File: src/rtl/apb_adder_regbank.sv
// APB3 register bank fronting the adder core: operands, start/irq control,
// busy/done status and the captured result.
module apb_adder_regbank #(
    parameter int unsigned ADDR_W = 12,
    parameter int unsigned DATA_W = 32
) (
    input  logic              ACLK,
    input  logic              ARSTn,
    input  logic              PSEL,
    input  logic              PENABLE,
    input  logic              PWRITE,
    input  logic [ADDR_W-1:0] PADDR,
    input  logic [31:0]       PWDATA,
    output logic [31:0]       PRDATA,
    output logic              PREADY,
    output logic              PSLVERR,
    output logic              o_start,
    output logic [DATA_W-1:0] o_opa,
    output logic [DATA_W-1:0] o_opb,
    input  logic              i_is_busy,
    input  logic [DATA_W-1:0] i_result,
    input  logic              i_en_ctrl_write,
    input  logic              i_rst_start,
    output logic              o_irq
);

    localparam int unsigned OFF_W = 3;
    localparam logic [OFF_W-1:0] OFF_CTRL   = 3'd0;
    localparam logic [OFF_W-1:0] OFF_STATUS = 3'd1;
    localparam logic [OFF_W-1:0] OFF_OPA    = 3'd2;
    localparam logic [OFF_W-1:0] OFF_OPB    = 3'd3;
    localparam logic [OFF_W-1:0] OFF_RESULT = 3'd4;

    logic              r_start;
    logic              r_ie;
    logic              r_done;
    logic [DATA_W-1:0] r_opa;
    logic [DATA_W-1:0] r_opb;
    logic [DATA_W-1:0] r_result;
    logic [31:0]       r_prdata;

    logic [OFF_W-1:0]  w_off;
    logic              w_hi_zero;
    logic              w_mapped;
    logic              w_setup_rd;
    logic              w_access;
    logic              w_wr_err;
    logic              w_commit;
    logic              w_locked;
    logic [31:0]       w_rdata;
    logic              w_unused;

    // Address decode: word offset from PADDR[4:2], everything above must be zero
    assign w_off      = PADDR[4:2];
    assign w_hi_zero  = ((PADDR >> 5) == '0);
    assign w_mapped   = w_hi_zero & (w_off <= OFF_RESULT);
    assign w_setup_rd = PSEL & ~PENABLE & ~PWRITE;
    assign w_access   = PSEL & PENABLE;
    assign w_locked   = i_is_busy | r_start;
    assign w_unused   = ^{PADDR[1:0], PWDATA};

    // Read mux, sampled into PRDATA on the setup edge
    always_comb begin
        w_rdata = 32'd0;
        if (w_mapped) begin
            case (w_off)
                OFF_CTRL:   w_rdata = {30'd0, r_ie, r_start};
                OFF_STATUS: w_rdata = {30'd0, r_done, i_is_busy};
                OFF_OPA:    w_rdata = 32'(r_opa);
                OFF_OPB:    w_rdata = 32'(r_opb);
                OFF_RESULT: w_rdata = 32'(r_result);
                default:    w_rdata = 32'd0;
            endcase
        end
    end

    // Write refusal: operands and a new start are locked while an operation is in flight
    always_comb begin
        w_wr_err = 1'b0;
        if (!w_mapped) begin
            w_wr_err = 1'b1;
        end else begin
            case (w_off)
                OFF_CTRL:   w_wr_err = PWDATA[0] & w_locked;
                OFF_STATUS: w_wr_err = PWDATA[0];
                OFF_OPA:    w_wr_err = w_locked;
                OFF_OPB:    w_wr_err = w_locked;
                default:    w_wr_err = 1'b1;
            endcase
        end
    end

    assign w_commit = w_access & PWRITE & ~w_wr_err;
    assign PSLVERR  = w_access & (~w_mapped | (PWRITE & w_wr_err));

    always_ff @(posedge ACLK) begin
        if (!ARSTn) begin
            r_start  <= 1'b0;
            r_ie     <= 1'b0;
            r_done   <= 1'b0;
            r_opa    <= '0;
            r_opb    <= '0;
            r_result <= '0;
            r_prdata <= 32'd0;
        end else begin
            if (i_rst_start) begin
                r_start <= 1'b0;
            end
            if (w_commit) begin
                case (w_off)
                    OFF_CTRL: begin
                        r_ie <= PWDATA[1];
                        if (PWDATA[0]) begin
                            r_start <= 1'b1;
                            r_done  <= 1'b0;
                        end
                    end
                    OFF_STATUS: if (PWDATA[1]) r_done <= 1'b0;
                    OFF_OPA:    r_opa <= PWDATA[DATA_W-1:0];
                    OFF_OPB:    r_opb <= PWDATA[DATA_W-1:0];
                    default:    ;
                endcase
            end
            // Capture strobe comes last so it wins over a same-edge DONE clear
            if (i_en_ctrl_write) begin
                r_result <= i_result;
                r_done   <= 1'b1;
            end
            if (w_setup_rd) begin
                r_prdata <= w_rdata;
            end
        end
    end

    assign PRDATA  = r_prdata;
    assign PREADY  = 1'b1;
    assign o_start = r_start;
    assign o_opa   = r_opa;
    assign o_opb   = r_opb;
    assign o_irq   = r_done & r_ie;

endmodule
File: config.mk
export PLATFORM = asap7
export DESIGN_NAME = apb_adder_regbank
export DESIGN_NICKNAME = d
export VERILOG_FILES = /design/src/rtl/apb_adder_regbank.sv
export SDC_FILE = /design/constraint.sdc
export NUM_CORES = 1
export LEC_CHECK = 0
export BUFFER_PORTS_ARGS = -buffer_cell BUFx2_ASAP7_75t_R
export CAP_MARGIN = 25
export CELL_PAD_IN_SITES_DETAIL_PLACEMENT = 0
export CELL_PAD_IN_SITES_GLOBAL_PLACEMENT = 1
export CORE_AREA = 1 1 19 19.2
export CORNER = BC
export DETAILED_ROUTE_END_ITERATION = 6
export DIE_AREA = 0 0 20 20.2
export MAX_ROUTING_LAYER = M5
export PLACE_DENSITY_LB_ADDON = 0.08
export SLEW_MARGIN = 20
export SYNTH_ARGS = -nofsm -noshare
export SYNTH_HDL_FRONTEND = slang
export SYNTH_SLANG_ARGS = --single-unit
File: constraint.sdc
# times in ps, capacitances in fF
create_clock -name ACLK -period 360 [get_ports ACLK]
set_input_delay 36 -clock ACLK [delete_from_list [all_inputs] [get_ports ACLK]]
set_output_delay 36 -clock ACLK [all_outputs]
set_load 2 [all_outputs]
File: asap7_excerpts/config.mk
# Excerpt of asap7/config.mk
# The design's config.mk overrides what is set with ?=.
export DONT_USE_CELLS          = *x1p*_ASAP7* *xp*_ASAP7*
export DONT_USE_CELLS          += SDF* ICG*
export IO_PLACER_H             ?= M4
export IO_PLACER_V             ?= M5
export MIN_ROUTING_LAYER       ?= M2
export MIN_CLK_ROUTING_LAYER   ?= M4
export MAX_ROUTING_LAYER       ?= M7
File: asap7_excerpts/tech.lef
# Excerpt of asap7/lef/asap7_tech_1x_201209.lef
LAYER M2
  TYPE ROUTING ;
  DIRECTION HORIZONTAL ;
  WIDTH 0.018 ;
  PITCH 0.045 0.036 ;
END M2
LAYER M3
  TYPE ROUTING ;
  DIRECTION VERTICAL ;
  PITCH 0.036 ;
  WIDTH 0.018 ;
END M3
LAYER M4
  TYPE ROUTING ;
  DIRECTION HORIZONTAL ;
  PITCH 0.048 ;
  WIDTH 0.024 ;
END M4
LAYER M5
  TYPE ROUTING ;
  DIRECTION VERTICAL ;
  PITCH 0.048 ;
  WIDTH 0.024 ;
END M5
LAYER M6
  TYPE ROUTING ;
  DIRECTION HORIZONTAL ;
  PITCH 0.064 ;
  WIDTH 0.032 ;
END M6
LAYER M7
  TYPE ROUTING ;
  DIRECTION VERTICAL ;
  PITCH 0.064 ;
  WIDTH 0.032 ;
  TYPE ROUTING ;
  DIRECTION VERTICAL ;
END M7
# Excerpt of asap7/lef/asap7sc7p5t_28_R_1x_220121a.lef
SITE asap7sc7p5t
  CLASS CORE ;
  SIZE 0.054 BY 0.270 ;
END asap7sc7p5t
File: asap7_excerpts/setRC.tcl
# Excerpt of asap7/setRC.tcl
# kohm/um and fF/um, for estimates until the routed wires are extracted.
set_layer_rc -layer M2 -resistance 4.62311E-02 -capacitance 1.84542E-01
set_layer_rc -layer M3 -resistance 3.63251E-02 -capacitance 1.53955E-01
set_layer_rc -layer M4 -resistance 2.03083E-02 -capacitance 1.89434E-01
set_layer_rc -layer M5 -resistance 1.93005E-02 -capacitance 1.71593E-01
set_layer_rc -layer M6 -resistance 1.18619E-02 -capacitance 1.76146E-01
set_layer_rc -layer M7 -resistance 1.25311E-02 -capacitance 1.47030E-01
set_wire_rc -signal -resistance 3.23151E-02 -capacitance 1.73323E-01
set_wire_rc -clock -resistance 5.13971E-02 -capacitance 1.44549E-01
File: asap7_excerpts/cells.lib
/* An excerpt, not the whole library; the values are those that the flow read. It holds, for a
   selection of cell families, the type with the most total area after synthesis (run 1). Some cells
   of the worst setup path after synthesis (run 1) are included. Delay tables are given for some
   arcs of that path, cut to the rows and columns near its slews and loads. The other tables are
   samples, cut to their first index points. All files have the units and conditions of the first.
   Everything else is left out. */
/* asap7/lib/NLDM/asap7sc7p5t_AO_RVT_FF_nldm_211120.lib.gz */
library (asap7sc7p5t_AO_RVT_FF_nldm_211120) {
  delay_model : table_lookup;
  capacitive_load_unit (1,ff);
  leakage_power_unit : "1pW";
  time_unit : "1ps";
  voltage_unit : "1V";
  nom_temperature : 0;
  nom_voltage : 0.77;
  operating_conditions (PVT_0P77V_0C) {
    process : 1;
    temperature : 0;
    voltage : 0.77;
  }
  cell (AO21x1_ASAP7_75t_R) {
    area : 0.08748;
    leakage_power () {
      value : 82.0151;
    }
    pin (Y) {
      direction : output;
      function : "(A1 * A2) + (B)";
    }
    pin (A1) {
      direction : input;
      capacitance : 0.620008;
    }
    pin (A2) {
      direction : input;
      capacitance : 0.634173;
    }
    pin (B) {
      direction : input;
      capacitance : 0.634463;
    }
  }
}
/* asap7/lib/NLDM/asap7sc7p5t_INVBUF_RVT_FF_nldm_220122.lib.gz */
library (asap7sc7p5t_INVBUF_RVT_FF_nldm_211120) {
  lu_table_template (delay_template_7x7_x1) {
    variable_1 : input_net_transition;
    variable_2 : total_output_net_capacitance;
  }
  cell (BUFx2_ASAP7_75t_R) {
    area : 0.0729;
    pin (Y) {
      direction : output;
      function : "A";
      timing () {
        related_pin : "A";
        timing_sense : positive_unate;
        timing_type : combinational;
        cell_fall (delay_template_7x7_x1) {
          index_1 ("10, 20, 40");
          index_2 ("2.88, 5.76");
          values ( \
            "17.2451, 21.0313", \
            "20.3794, 24.1683", \
            "25.2633, 29.1814" \
          );
        }
      }
    }
    pin (A) {
      direction : input;
      capacitance : 0.577042;
    }
  }
}
/* asap7/lib/NLDM/asap7sc7p5t_OA_RVT_FF_nldm_211120.lib.gz */
library (asap7sc7p5t_OA_RVT_FF_nldm_211120) {
  lu_table_template (delay_template_7x7_x1) {
    variable_1 : input_net_transition;
    variable_2 : total_output_net_capacitance;
  }
  cell (OA211x2_ASAP7_75t_R) {
    area : 0.11664;
    leakage_power () {
      value : 109.87;
    }
    pin (Y) {
      direction : output;
      function : "(A1 * B * C) + (A2 * B * C)";
      timing () {
        related_pin : "A1";
        timing_sense : positive_unate;
        timing_type : combinational;
        cell_fall (delay_template_7x7_x1) {
          index_1 ("5, 10, 20");
          index_2 ("1.44, 2.88, 5.76");
          values ( \
            "22.3442, 25.1284, 29.6738", \
            "23.382, 26.1797, 30.7215", \
            "25.5373, 28.3181, 32.8476" \
          );
        }
      }
    }
    pin (A1) {
      direction : input;
      capacitance : 0.541166;
    }
    pin (A2) {
      direction : input;
      capacitance : 0.570419;
    }
    pin (B) {
      direction : input;
      capacitance : 0.437017;
    }
    pin (C) {
      direction : input;
      capacitance : 0.447261;
    }
  }
}
/* asap7/lib/NLDM/asap7sc7p5t_SIMPLE_RVT_FF_nldm_211120.lib.gz */
library (asap7sc7p5t_SIMPLE_RVT_FF_nldm_250407) {
  lu_table_template (delay_template_7x7) {
    variable_1 : input_net_transition;
    variable_2 : total_output_net_capacitance;
  }
  cell (AND2x2_ASAP7_75t_R) {
    area : 0.08748;
    cell_leakage_power : 91.3895;
    leakage_power () {
      value : 91.3895;
    }
    pin (Y) {
      direction : output;
      function : "(A * B)";
    }
    pin (A) {
      direction : input;
      capacitance : 0.565527;
    }
    pin (B) {
      direction : input;
      capacitance : 0.577011;
    }
  }
  cell (OR3x1_ASAP7_75t_R) {
    area : 0.08748;
    pin (Y) {
      direction : output;
      function : "(A) + (B) + (C)";
      timing () {
        related_pin : "B";
        timing_sense : positive_unate;
        timing_type : combinational;
        cell_fall (delay_template_7x7) {
          index_1 ("5, 10, 20, 40");
          index_2 ("1.44, 2.88, 5.76");
          values ( \
            "21.7814, 26.0397, 33.4254", \
            "22.8326, 27.0857, 34.4821", \
            "25.0305, 29.2927, 36.6892", \
            "28.6273, 33.0291, 40.5594" \
          );
        }
      }
    }
    pin (A) {
      direction : input;
      capacitance : 0.653695;
    }
    pin (B) {
      direction : input;
      capacitance : 0.613187;
    }
    pin (C) {
      direction : input;
      capacitance : 0.646268;
    }
  }
  cell (OR4x1_ASAP7_75t_R) {
    area : 0.10206;
    cell_leakage_power : 68.2901;
    leakage_power () {
      value : 68.2901;
    }
    pin (Y) {
      direction : output;
      function : "(A) + (B) + (C) + (D)";
      timing () {
        related_pin : "D";
        timing_sense : positive_unate;
        timing_type : combinational;
        cell_fall (delay_template_7x7) {
          index_1 ("5, 10");
          index_2 ("1.44, 2.88");
          values ( \
            "28.3551, 33.0621", \
            "29.148, 33.85" \
          );
        }
      }
    }
    pin (A) {
      direction : input;
      capacitance : 0.65693;
    }
    pin (B) {
      direction : input;
      capacitance : 0.613645;
    }
    pin (C) {
      direction : input;
      capacitance : 0.612334;
    }
    pin (D) {
      direction : input;
      capacitance : 0.630443;
    }
  }
}
/* asap7/lib/NLDM/asap7sc7p5t_SEQ_RVT_FF_nldm_220123.lib */
library (asap7sc7p5t_SEQ_RVT_FF_nldm_220123) {
  power_lut_template (passive_power_template_7x1) {
    variable_1 : input_transition_time;
  }
  cell (DFFHQNx1_ASAP7_75t_R) {
    area : 0.2916;
    leakage_power () {
      value : 150.698;
    }
    pin (QN) {
      direction : output;
      function : "IQN";
    }
    pin (CLK) {
      direction : input;
      capacitance : 0.52201;
      internal_power () {
        when : "(!D * !QN)";
        fall_power (passive_power_template_7x1) {
          index_1 ("5, 10, 20");
          values ( \
            "0.729938, 0.724046, 0.718802" \
          );
        }
      }
    }
    pin (D) {
      direction : input;
      capacitance : 0.62135;
    }
    ff (IQN,IQNN) {
      clocked_on : "CLK";
      next_state : "!D";
    }
  }
}
# Word-level counts from Yosys, hierarchy flattened
# Index checks and enable logic that the tools add are counted.
# W data, S select, Z words.
# word_totals
register_bits	131
out_inout_bits	100
word_cells	52
# op_classes
magnitude_cmp	1
n_eq_ne	6
mux	13
bitwise	16
reduce_logical	9
# op_table
op	count
$pmux W32 S5	1
$mux W32	1
$logic_not A12 Y1	1
$and A1 B1 Y1	10
$mux W1	9
$eq A3 B2 Y1 const B	2
$ne A3 B3 Y1 const B	2
$reduce_and A2 Y1	3
$not A1 Y1	4
$reduce_and A4 Y1	1
$eq A3 B1 Y1 const B	1
$eq A3 B3 Y1 const B	1
$le A3 B3 Y1 const B	1
$logic_not A3 Y1	1
$pmux W1 S3	1
$reduce_bool A3 Y1	1
$or A1 B1 Y1	2
$pmux W1 S2	1
$reduce_bool A2 Y1	1
$reduce_or A2 Y1	1

# Longest topological paths before layout
# Gate-level depths: netlist (run 1).
# depth
ltp_word	8
depth_mapped	7
mapped_depth_nobuf	5

# Least setup slack after synthesis (run 1)
# No wires, ideal clock.
# synth_path
path_type	in2out
start	in PADDR[11]
end	out PSLVERR
arrival_time_ps	154.2
path_slack_ps	169.8
stages	4
cell_sequence	OR4x1 OR3x1 BUFx2 OA211x2
# synth_via
elab_chain_cells	6
word_cells_on_any_way	7
cone_classes	mux (1); bitwise (5); reduce/logical (1)
# synth_rtl
item	line_no	source
from (decl)	12	input logic [ADDR_W-1:0] PADDR,
$logic_not A12 Y1 *	55	assign w_hi_zero = ((PADDR >> 5) == '0);
$and A1 B1 Y1 *	56	assign w_mapped = w_hi_zero & (w_off <= OFF_RESULT);
$mux W1	80	if (!w_mapped) begin
$and A1 B1 Y1	94	assign PSLVERR = w_access & (~w_mapped | (PWRITE & w_wr_err));
$or A1 B1 Y1 *	94	
$and A1 B1 Y1 *	94	
to (decl)	16	output logic PSLVERR,
# Every way passes the cells marked *; elsewhere a longest branch is shown, timed or not.

# Worst setup path after layout (run 1)
# layout_path
start	in PADDR[3]
end	out PSLVERR
# layout_via
elab_chain_cells	7
word_cells_on_any_way	13
cone_classes	order compare (1); eq/ne (3); mux (2); bitwise (5); reduce/logical (2)
# layout_rtl
item	line_no	source
$eq A3 B2 Y1	83	case (w_off)
$reduce_or A2 Y1 (no line)	--	
$pmux W1 S3	83	
$mux W1	80	
$and A1 B1 Y1	94	
$or A1 B1 Y1 *	94	
$and A1 B1 Y1 *	94	
# Marks and branches as above.

# The excerpt's cells in the synthesized netlist (run 1)
# synth_cell_usage
cell_type	count	area_um2
DFFHQNx1	131	38.200
OA211x2	97	11.314
AND2x2	97	8.486
OR4x1	63	6.430
AO21x1	56	4.899
BUFx2	62	4.520
OR3x1	8	0.700
other types (22)	263	20.937
all cells	777	95.484

# Worst setup path after synthesis (run 1), arc by arc
# No wires, ideal clock.
# synth_path_start
path_type	in2out
port_arrival_ps	36.0
# synth_arcs
cell_type	arc	edge_in_out	input_slew_ps	fanout	load_cap_fF	arc_delay_ps	t_out_ps
OR4x1	D->Y	fall->fall	0.0	3	2.62	31.4	67.4
OR3x1	B->Y	fall->fall	19.5	8	5.06	34.8	102.2
BUFx2	A->Y	fall->fall	29.1	10	5.41	26.0	128.2
OA211x2	A1->Y	fall->fall	17.0	1	2.00	26.0	154.2
# synth_capture
arrival_time_ps	154.2
t_required_ps	324.0
path_slack_ps	169.8

==> qor.csv, run 1 <==
stage,metric,value,unit
final_layout,fraction of layout cells with a size suffix above 1,51.47,%
power,Switch Pwr,0.3379,mW
final_layout,final net count,1058,
drt,Routed WL,2935,µm
final_layout,antenna cells,0,
drt,WL/cell,2.618,µm
power,Max IR drop VDD,4.388,mV
sta,Clock Skews,4.317,ps
logic_synthesis,synthesized flop and latch total,131,
setup_path,Startpoint Class,input pin,
logic_synthesis,top-area cell type share of the netlist area,40.01,%
logic_synthesis,xor-xnor portion of the synthesized cell area,0,%
setup_path,reg2reg start,o_start,
global_routing,largest net degree at the start of global routing,74,
logic_synthesis,Syn Nets,861,
cts,Num CTS Buffers,17,
global_routing,wire length of the first global-routing pass,4318,µm
drt,antenna-violating nets left,0,
logic_synthesis,Compound-Gate Fraction of Synth Area,24.35,%
sta,worst slew pin tran,154.7,ps
power,clock group share of total power,49.1,%
global_routing,vias in the first global route,7670,
logic_synthesis,Ys Warns,1,
global_routing,Overall Global Routing Usage,11.33,%
drt,M2 wire length,1223,µm
logic_synthesis,simple-gate share of the synthesized area,24.71,%
power,leak pwr,79.61,nW
setup_path,element type at the critical path end,output port,
cts,Clock Latency Late Sink,63,ps
min_path,Tightest Hold Check Type,input pin to flip-flop,
sta,final setup violation count,0,
drt,M4 wire length,243,µm
cts,clk slew on worst S/H paths,13,ps
setup_path,critical path required time,324,ps
power,Tot Pwr,1.351,mW
die,core area,324.3,µm²
setup_path,Max stage delay on crit path,41,ps
setup_path,worst reg2reg setup slack,144,ps
logic_synthesis,asr flop ratio synth,0,%
logic_synthesis,"top cells by count, synth","131 x DFFHQNx1, 107 x INVx1, 97 x AND2x2, 97 x OA211x2, 63 x OR4x1",
sta,fmax,3.837,GHz
setup_path,crit path max fanout,25,
die,die area,404.0,µm²
global_routing,gr ovfl total,0,
cts,clock sinks,131,
cts,CTS tree,done,
sta,RSZ-0062 raised after global routing,false,
min_path,hold worst-path end,o_opa[5],
setup_path,Crit path max-delay family,buffers and inverters,
final_layout,Reg area,38.20,µm²
logic_synthesis,Main synth FF type,DFFHQNx1,
logic_synthesis,cell area after synthesis,95.48,µm²
logic_synthesis,library cells used by synthesis,29,
min_path,hold wc startpoint,PWDATA[5],
placement,hpwl dp,1931,µm
die,Initial Util,29.44,%
cts,Root Buffer,BUFx4,
sta,post-route minimum period,260.6,ps
logic_synthesis,Post-Syn Instances,777,
setup_path,"Cell Chain, Critical Path",BUFx2 > BUFx3 > OA211x2 > NOR2x1 > OA21x2 > OA211x2 > BUFx2,
logic_synthesis,largest family of logic cells by synthesized area,simple AND/OR/NAND/NOR gates,
drt,Vias/cell,7.149,
cts,Post-CTS Setup Inserts,0,
drt,total iterations of the first detailed-routing run,4,
power,switch share,25.01,%
setup_path,Critical-path top delay cell,BUFx3,
power,cell-internal power,1.013,mW
drt,Initial DRC Count,137,
die,Die X,20,µm
setup_path,"Buf+Inv Stages, Crit Path",3,
sta,Hold Slack,2.423,ps
sta,Slew HR,51.64,%
setup_path,cells on worst reg2reg path,5,
power,Seq pwr share,41.9,%
final_layout,footprint of the multi-input gates,46.92,µm²
setup_path,critical path class,input pin to output port,
drt,via count,8014,
sta,"Slew Viols, Final",0,
logic_synthesis,sequential share of the synthesized area,40.01,%
logic_synthesis,Area contributors post-synth,"DFFHQNx1 40%, OA211x2 12%, AND2x2 8.9%",
setup_path,Worst EP arrival,225,ps
sta,final worst-path cycle share,72.39,%
die,Rows,67,
placement,GP Congestion,0.6092,
final_layout,Area Growth Syn to Fin,24.46,%
sta,setup tns final,0,ps
logic_synthesis,adder-cell share of the synthesized area,0,%
logic_synthesis,top-count cell post-synth,DFFHQNx1,
logic_synthesis,syn avg cell area,0.1229,µm²
setup_path,FF-to-FF End,o_opb[2],
run_status,status,finished clean,
run,Max Cap Viol,0,
die,Boundary Pins,184,
placement,Port Buffer Count,180,
cts,CTS hold repair buffers,51,
drt,M3 WL,1358,µm
cts,H-tree Lvls,4,
cts,Clock Tree Buf Depth,2,
drt,Top Layer Used,M5,
final_layout,filler instances,1704,
min_path,hold path cells,3,
cts,post-CTS sizing,0,
power,Gate power share,9.0,%
logic_synthesis,largest area contributor in the netlist,DFFHQNx1,
drt,DRC errors left,0,
power,P per Cell Area,11370,nW/µm²
die,DIE HEIGHT,20.20,µm
sta,Final Hold Fails,0,
cell families (layout without fill, tap and decap cells):
group | count (synthesis) | in the layout
flip-flops | 131 | 131
other | 1 | 1
AO/OA/AOI/OAI | 206 | 206
buffers and inverters | 183 | 393
AND/OR/NAND/NOR | 256 | 256
worst max-delay path by stage:
stage                      endpoint      start  depth (start not counted)
after floorplan             PSLVERR  PADDR[11]                          4
after global placement    o_opb[29]   PADDR[3]                          7
after detailed placement   o_opb[4]   PADDR[3]                          7
after CTS                   PSLVERR   PADDR[3]                          7
after global routing        PSLVERR   PADDR[3]                          7
final                       PSLVERR   PADDR[3]                          7
worst reg2reg max path: cells and delay by family, from the launching register on:
| kind | cells | stage delay [ps] |
|---|---|---|
| compound gates | 2 | 65 |
| simple gates | 2 | 56 |
| flops | 1 | 45 |
| buf+inv | 1 | 42 |
placed cells by master, fill, tap and decap left out, drive strengths merged, types with 2 or more instances in the layout:
| cell | netlist | routed |
|---|---|---|
| INV | 108 | 116 |
| OA21 | 7 | 7 |
| OR3 | 10 | 10 |
| AND2 | 97 | 97 |
| CKINVDC | 0 | 2 |
| DFFHQN | 131 | 131 |
| BUF | 75 | 275 |
| OAI22 | 30 | 30 |
| NOR2 | 6 | 6 |
| AND5 | 2 | 2 |
| OR2 | 2 | 2 |
| OA211 | 97 | 97 |
| AND3 | 35 | 35 |
| NAND2 | 38 | 38 |
| AO21 | 66 | 66 |
| OR4 | 63 | 63 |
flip-flops by register name, indices dropped and copies added (netlist names):
signal	cells
PRDATA	32
o_opa	32
o_opb	32
o_start	1
r_done	1
r_ie	1
r_result	32
power by group through the flow:
stage	Sequential, mW	Combinational [mW]	Clock (mW)
after floorplan	0.582	0.0796	0
after global placement	0.583	0.109	0
after detailed placement	0.583	0.109	0
after CTS	0.566	0.122	0.669
after global routing	0.566	0.128	0.684
final	0.566	0.122	0.663
per-layer routing:
metal / up-vias / GRT usage, %
M7: - / -
M1: 3077 / -
M6: 0 / -
M4: 107 / 2.715
M3: 482 / 17.05
M2: 4348 / 20.25
M5: 0 / 2.378
per-stage QoR:
| stage | setup WS, ps | std cells | cell area, µm² | utilization (%) |
|---|---|---|---|---|
| finish | 99.40 | 1121 | 118.8 | 36.64 |
| floorplan | 169.8 | 777 | 95.48 | - |
| CTS | 104.9 | 1118 | 118.6 | 36.58 |
| global route | 93.78 | 1121 | 118.8 | 36.64 |
| global placement | 71.25 | 1035 | 108.7 | 33.52 |
| detailed placement | 66.99 | 1035 | 108.7 | 33.52 |
layout make-up:
cell class,count,area share (%)
Inverter,108,3.999
Tap cell,134,3.288
Multi-Input combinational cell,462,39.48
Clock inverter,10,1.178
Clock buffer,22,4.024
Timing Repair Buffer,253,15.85
Tie cell,1,0.03681
Sequential cell,131,32.14
Power figures use the tool's default switching activity.
==> inputs of run 2 (changes only) <==
clock period = 250 ps   (was 360 ps; I/O delays follow)
==> run 2 against run 1 <==
Compared with the run above:
- critical path type is now flip-flop to output port
- first-iteration DRC count shrank 6.6%
- largest power group unchanged
- highest routed layer unchanged
- worst hold slack gained 0.49 ps
- core utilization grew 1.5 points
==> qor.csv, run 2 (synthesis results as in run 1) <==
stage,metric,value,unit,change
setup_path,critical path class,flip-flop to output port,,
cts,Num CTS Buffers,17,,unchanged
sta,"Slew Viols, Final",0,,unchanged
setup_path,Worst EP arrival,210,ps,-14 ps
power,P per Cell Area,15340,nW/µm²,+35%
die,Boundary Pins,184,,unchanged
sta,Hold Slack,2.915,ps,+0.4915 ps
final_layout,"commonest non-fill, non-tap cell in the layout",BUFx2,,
drt,total iterations of the first detailed-routing run,4,,unchanged
cts,Clock Latency Late Sink,64,ps,about the same
placement,GP Congestion,0.5960,,-2.2%
drt,DRC errors left,0,,unchanged
drt,Initial DRC Count,128,,-6.6%
setup_path,reg2reg start,o_start,,
cts,H-tree Lvls,4,,unchanged
die,die area,404.0,µm²,unchanged
cts,Root Buffer,BUFx4,,
cts,Clock Tree Buf Depth,2,,unchanged
global_routing,vias in the first global route,8041,,+4.8%
sta,RSZ-0062 raised after global routing,false,,
global_routing,Overall Global Routing Usage,11.23,%,-0.092 points
global_routing,gr ovfl total,0,,unchanged
sta,fmax,4.248,GHz,
sta,Final Hold Fails,0,,unchanged
run,Max Cap Viol,0,,unchanged
final_layout,fraction of layout cells with a size suffix above 1,54.81,%,+3.3 points
final_layout,antenna cells,0,,unchanged
sta,final setup violation count,0,,unchanged
setup_path,cells on worst reg2reg path,5,,unchanged
power,leak pwr,83.45,nW,+4.8%
cts,clock sinks,131,,unchanged
die,DIE HEIGHT,20.20,µm,unchanged
cts,Post-CTS Setup Inserts,0,,unchanged
die,Initial Util,29.44,%,unchanged
setup_path,CP Capture Point,PSLVERR,,
cts,CTS tree,done,,
placement,Port Buffer Count,180,,unchanged
drt,antenna-violating nets left,0,,unchanged
run_status,status,finished clean,,
die,core area,324.3,µm²,unchanged
setup_path,Startpoint Class,flip-flop,,
drt,WL/cell,2.447,µm,-6.5%
drt,Routed WL,2922,µm,-0.44%
global_routing,largest net degree at the start of global routing,67,,-9.5%
sta,final worst-path cycle share,94.17,%,
power,Max IR drop VDD,6.135,mV,+40%
setup_path,FF-to-FF End,o_opa[2],,
sta,post-route minimum period,235.4,ps,
die,Die X,20,µm,unchanged
placement,hpwl dp,2012,µm,+4.2%
die,Rows,67,,unchanged
final_layout,filler instances,1706,,+0.12%
sta,Clock Skews,4.972,ps,+0.6546 ps
sta,setup tns final,0,ps,unchanged
sta,Slew HR,60.86,%,+9.2 points
cts,post-CTS sizing,0,,unchanged
setup_path,critical path required time,225,ps,-99 ps
global_routing,wire length of the first global-routing pass,4320,µm,about the same
cts,CTS hold repair buffers,114,,+120%
power,Tot Pwr,1.898,mW,+40%
min_path,Tightest Hold Check Type,input pin to flip-flop,,
final_layout,final net count,1131,,+6.9%
final_layout,"commonest non-fill, non-tap cells in the layout","296 x BUFx2, 131 x DFFHQNx1, 106 x INVx1",,
cts,clk slew on worst S/H paths,14,ps,about the same
drt,Vias/cell,6.927,,-3.1%
setup_path,Setup crit start,o_start,,
drt,via count,8271,,+3.2%
setup_path,element type at the critical path end,output port,,
final_layout,Area Growth Syn to Fin,29.61,%,
setup_path,crit path max fanout,4,,-84%
setup_path,worst reg2reg setup slack,51,ps,-94 ps
sta,worst slew pin tran,125.2,ps,-29.51 ps
==> run 2: cell types whose count changed in the layout (fill, tap and decap cells not counted), sizes merged <==
cell / change
CKINVDC: -2
BUF: +73
INV: +2
==> run 2: routing by layer <==
metal | wire length [µm] | track usage (%)
M6 | 0 | -
M3 | 1360 | 17.28
M7 | 0 | -
M5 | 98 | 2.348
M4 | 210 | 2.485
M2 | 1252 | 19.86
==> run 2: through the flow <==
stage,area [µm²],util [%],cells,worst slack [ps]
global route,123.8,38.16,1194,7.474
detailed placement,110.0,33.92,1047,26.21
global placement,110.0,33.92,1047,27.25
finish,123.8,38.16,1194,14.58
CTS,123.7,38.14,1193,14.72
floorplan,95.48,-,777,74.93
==> run 2: where the power goes <==
part,total [mW],switching (mW),internal [mW]
combinational,0.198,0.0966,0.101
sequential,0.816,0.0107,0.805
clock,0.885,0.354,0.531
==> run 2: worst min path at each step <==
stage                     start          end  slack [ps]  cells after the start
floorplan           i_result[0]  r_result[0]          36                      1
global placement         r_done       r_done          45                      1
detailed placement       r_done       r_done          45                      1
CTS                  PWDATA[14]    o_opa[14]         0.3                      4
global route         PWDATA[12]    o_opa[12]           1                      4
finish               PWDATA[19]    o_opa[19]           3                      4
==> run 2: worst max-delay path: stages (launching register included) <==
cell and delay, ps:
DFFHQNx1 45, OA211x2 36, NOR2x1 13, OA21x2 18
OA211x2 18, BUFx2 16
==> run 2: layout make-up <==
cell class / instances / area (µm²) / share of cell area (%)
repair buffers: 326 / 24.57 / 19.85
tie cells: 1 / 0.04374 / 0.03534
flip-flops and latches: 131 / 38.20 / 30.87
clock inverters: 10 / 0.8165 / 0.6598
well taps: 134 / 3.907 / 3.157
multi-input cells: 462 / 46.92 / 37.91
clock buffers: 22 / 4.549 / 3.676
inverters: 108 / 4.753 / 3.841
==> inputs of run 3 (changes only) <==
CTS_BUF_LIST = BUFx4_ASAP7_75t_R BUFx8_ASAP7_75t_R   (was unset)
==> run 3 against run 2 <==
Compared with the run above:
- core utilization decreased by 0.70 points
- flip-flop and latch count unchanged
- sequential power about the same
- power decreased by 9.5%
- final cell count decreased by 1.4%
- first-iteration DRC count increased by 9.4%
- count of clock-buffer cells in the layout decreased by 2
- die area unchanged
- worst hold slack improved by 1.8 ps
==> qor.csv, run 3 (synthesis results as in run 1) <==
stage,metric,value,unit,change
run_status,status,finished clean,,
cts,clock sinks,131,,unchanged
sta,worst slew pin tran,123.4,ps,-1.796 ps
drt,DRC errors left,0,,unchanged
global_routing,Overall Global Routing Usage,11.23,%,about the same
setup_path,cells on worst reg2reg path,5,,unchanged
drt,M4 wire length,216,µm,+2.9%
power,clock group share of total power,41.4,%,-5.2 points
drt,WL/cell,2.474,µm,+1.1%
cts,H-tree Lvls,4,,unchanged
power,Tot Pwr,1.717,mW,-9.5%
drt,M2 wire length,1240,µm,-0.96%
cts,Root Buffer,BUFx4,,
setup_path,crit path max fanout,4,,unchanged
global_routing,vias in the first global route,7998,,-0.53%
sta,setup tns final,0,ps,unchanged
final_layout,final net count,1114,,-1.5%
power,cell-internal power,1.273,mW,-11%
setup_path,reg2reg start,o_start,,
final_layout,antenna cells,0,,unchanged
cts,clk slew on worst S/H paths,15,ps,about the same
die,Rows,67,,unchanged
sta,final worst-path cycle share,92.24,%,-1.9 points
die,DIE HEIGHT,20.20,µm,unchanged
power,switch share,25.87,%,+1.6 points
placement,hpwl dp,2012,µm,unchanged
global_routing,wire length of the first global-routing pass,4310,µm,-0.23%
placement,Port Buffer Count,180,,unchanged
drt,M3 WL,1353,µm,-0.51%
setup_path,FF-to-FF End,o_opa[2],,
placement,Setup WS pre-CTS,26.21,ps,unchanged
power,leak pwr,81.37,nW,-2.5%
sta,Final Hold Fails,0,,unchanged
final_layout,"commonest non-fill, non-tap cell in the layout",BUFx2,,
final_layout,"commonest non-fill, non-tap cells in the layout","278 x BUFx2, 131 x DFFHQNx1, 106 x INVx1",,
sta,final worst setup slack,19.40,ps,+4.824 ps
die,core area,324.3,µm²,unchanged
setup_path,Worst EP arrival,206,ps,-5 ps
setup_path,worst reg2reg setup slack,52,ps,about the same
die,Boundary Pins,184,,unchanged
final_layout,Area Growth Syn to Fin,27.24,%,
cts,Post-CTS Setup Inserts,0,,unchanged
power,Switch Pwr,0.4443,mW,-3.7%
drt,antenna-violating nets left,0,,unchanged
drt,total iterations of the first detailed-routing run,4,,unchanged
sta,Clock Skews,4.812,ps,-0.1596 ps
power,Seq pwr share,47.4,%,+4.4 points
global_routing,largest net degree at the start of global routing,67,,unchanged
setup_path,critical path required time,225,ps,about the same
setup_path,element type at the critical path end,output port,,
die,die area,404.0,µm²,unchanged
sta,Slew HR,61.43,%,+0.56 points
power,Max IR drop VDD,5.028,mV,-18%
drt,via count,8186,,-1.0%
drt,Initial DRC Count,140,,+9.4%
sta,RSZ-0062 raised after global routing,false,,
drt,Routed WL,2912,µm,-0.34%
placement,GP Congestion,0.5960,,unchanged
power,Gate power share,11.2,%,+0.8 points
cts,Clock Latency Late Sink,60,ps,-5 ps
sta,final setup violation count,0,,unchanged
setup_path,CP Capture Point,PSLVERR,,
sta,fmax,4.337,GHz,+2.1%
die,Initial Util,29.44,%,unchanged
global_routing,gr ovfl total,0,,unchanged
cts,Clock Tree Buf Depth,2,,unchanged
cts,CTS tree,done,,
sta,"Slew Viols, Final",0,,unchanged
setup_path,Setup crit start,o_start,,
run,Max Cap Viol,0,,unchanged
final_layout,fraction of layout cells with a size suffix above 1,54.07,%,-0.74 points
sta,post-route minimum period,230.6,ps,-4.824 ps
setup_path,critical path class,flip-flop to output port,,
power,P per Cell Area,14140,nW/µm²,-7.9%
setup_path,Startpoint Class,flip-flop,,
die,Die X,20,µm,unchanged
min_path,Tightest Hold Check Type,input pin to flip-flop,,
cts,Num CTS Buffers,17,,unchanged
drt,Vias/cell,6.955,,+0.40%
## run 3: cell types whose count changed in the layout (fill, tap and decap cells not counted)
cell,before,now
BUFx10,16,0
BUFx4,1,2
BUFx2,296,278
BUFx8,0,18
INVx4,0,2
BUFx24,2,0
BUFx4f,2,0
## run 3: through the flow
stage	util, %	area [µm²]	cells	hold slack, ps
finish	37.46	121.5	1177	4.672
global placement	33.92	110.0	1047	44.57
detailed placement	33.92	110.0	1047	45.10
floorplan	-	95.48	777	35.71
global route	37.46	121.5	1177	1.464
CTS	37.46	121.5	1177	1.361
## run 3: cell type report
type,instances,area (µm²)
fill,1706,202.8
multi-input combinational,462,46.92
sequential,131,38.20
timing repair buffer,309,23.33
inverter,108,4.753
tap,134,3.907
clock buffer,20,3.353
clock inverter,12,0.9914
tie,1,0.04374
## run 3: per-layer routing
metal	vias to the layer above	global-route usage [%]	part of all wire (%)
M3	446	17.25	46
M1	3189	-	-
M4	107	2.485	7.4
M7	-	-	0
M5	0	2.409	3.5
M2	4444	19.80	43
M6	0	-	0
## run 3: worst min-delay path by stage
| stage | slack, ps | cells past startpoint | end | startpoint |
|---|---|---|---|---|
| final | 5 | 4 | o_opa[30] | PWDATA[30] |
| after global routing | 1 | 4 | o_opa[29] | PWDATA[29] |
| after CTS | 1 | 4 | o_opa[30] | PWDATA[30] |
| after detailed placement | 45 | 1 | r_done | r_done |
| after global placement | 45 | 1 | r_done | r_done |
| after floorplan | 36 | 1 | r_result[0] | i_result[0] |
## run 3: power by group through the flow
stage	logic, mW	clock network [mW]	registers [mW]
after floorplan	0.115	0	0.838
after global placement	0.159	0	0.840
after detailed placement	0.160	0	0.840
after CTS	0.193	0.720	0.815
after global routing	0.202	0.744	0.815
final	0.192	0.710	0.815
## run 3: repair_timing
action / in CTS / in global routing
gates resized for setup: 0 / 0
endpoints found under the hold margin: 67 / 0
setup endpoints to repair: 0 / 0
hold buffers: 98 / 0
## run 3: worst max-delay path: stages (launching register included)
cell and delay [ps]:
DFFHQNx1 45, OA211x2 36, NOR2x1 12, OA21x2 17, OA211x2 18, BUFx2 16
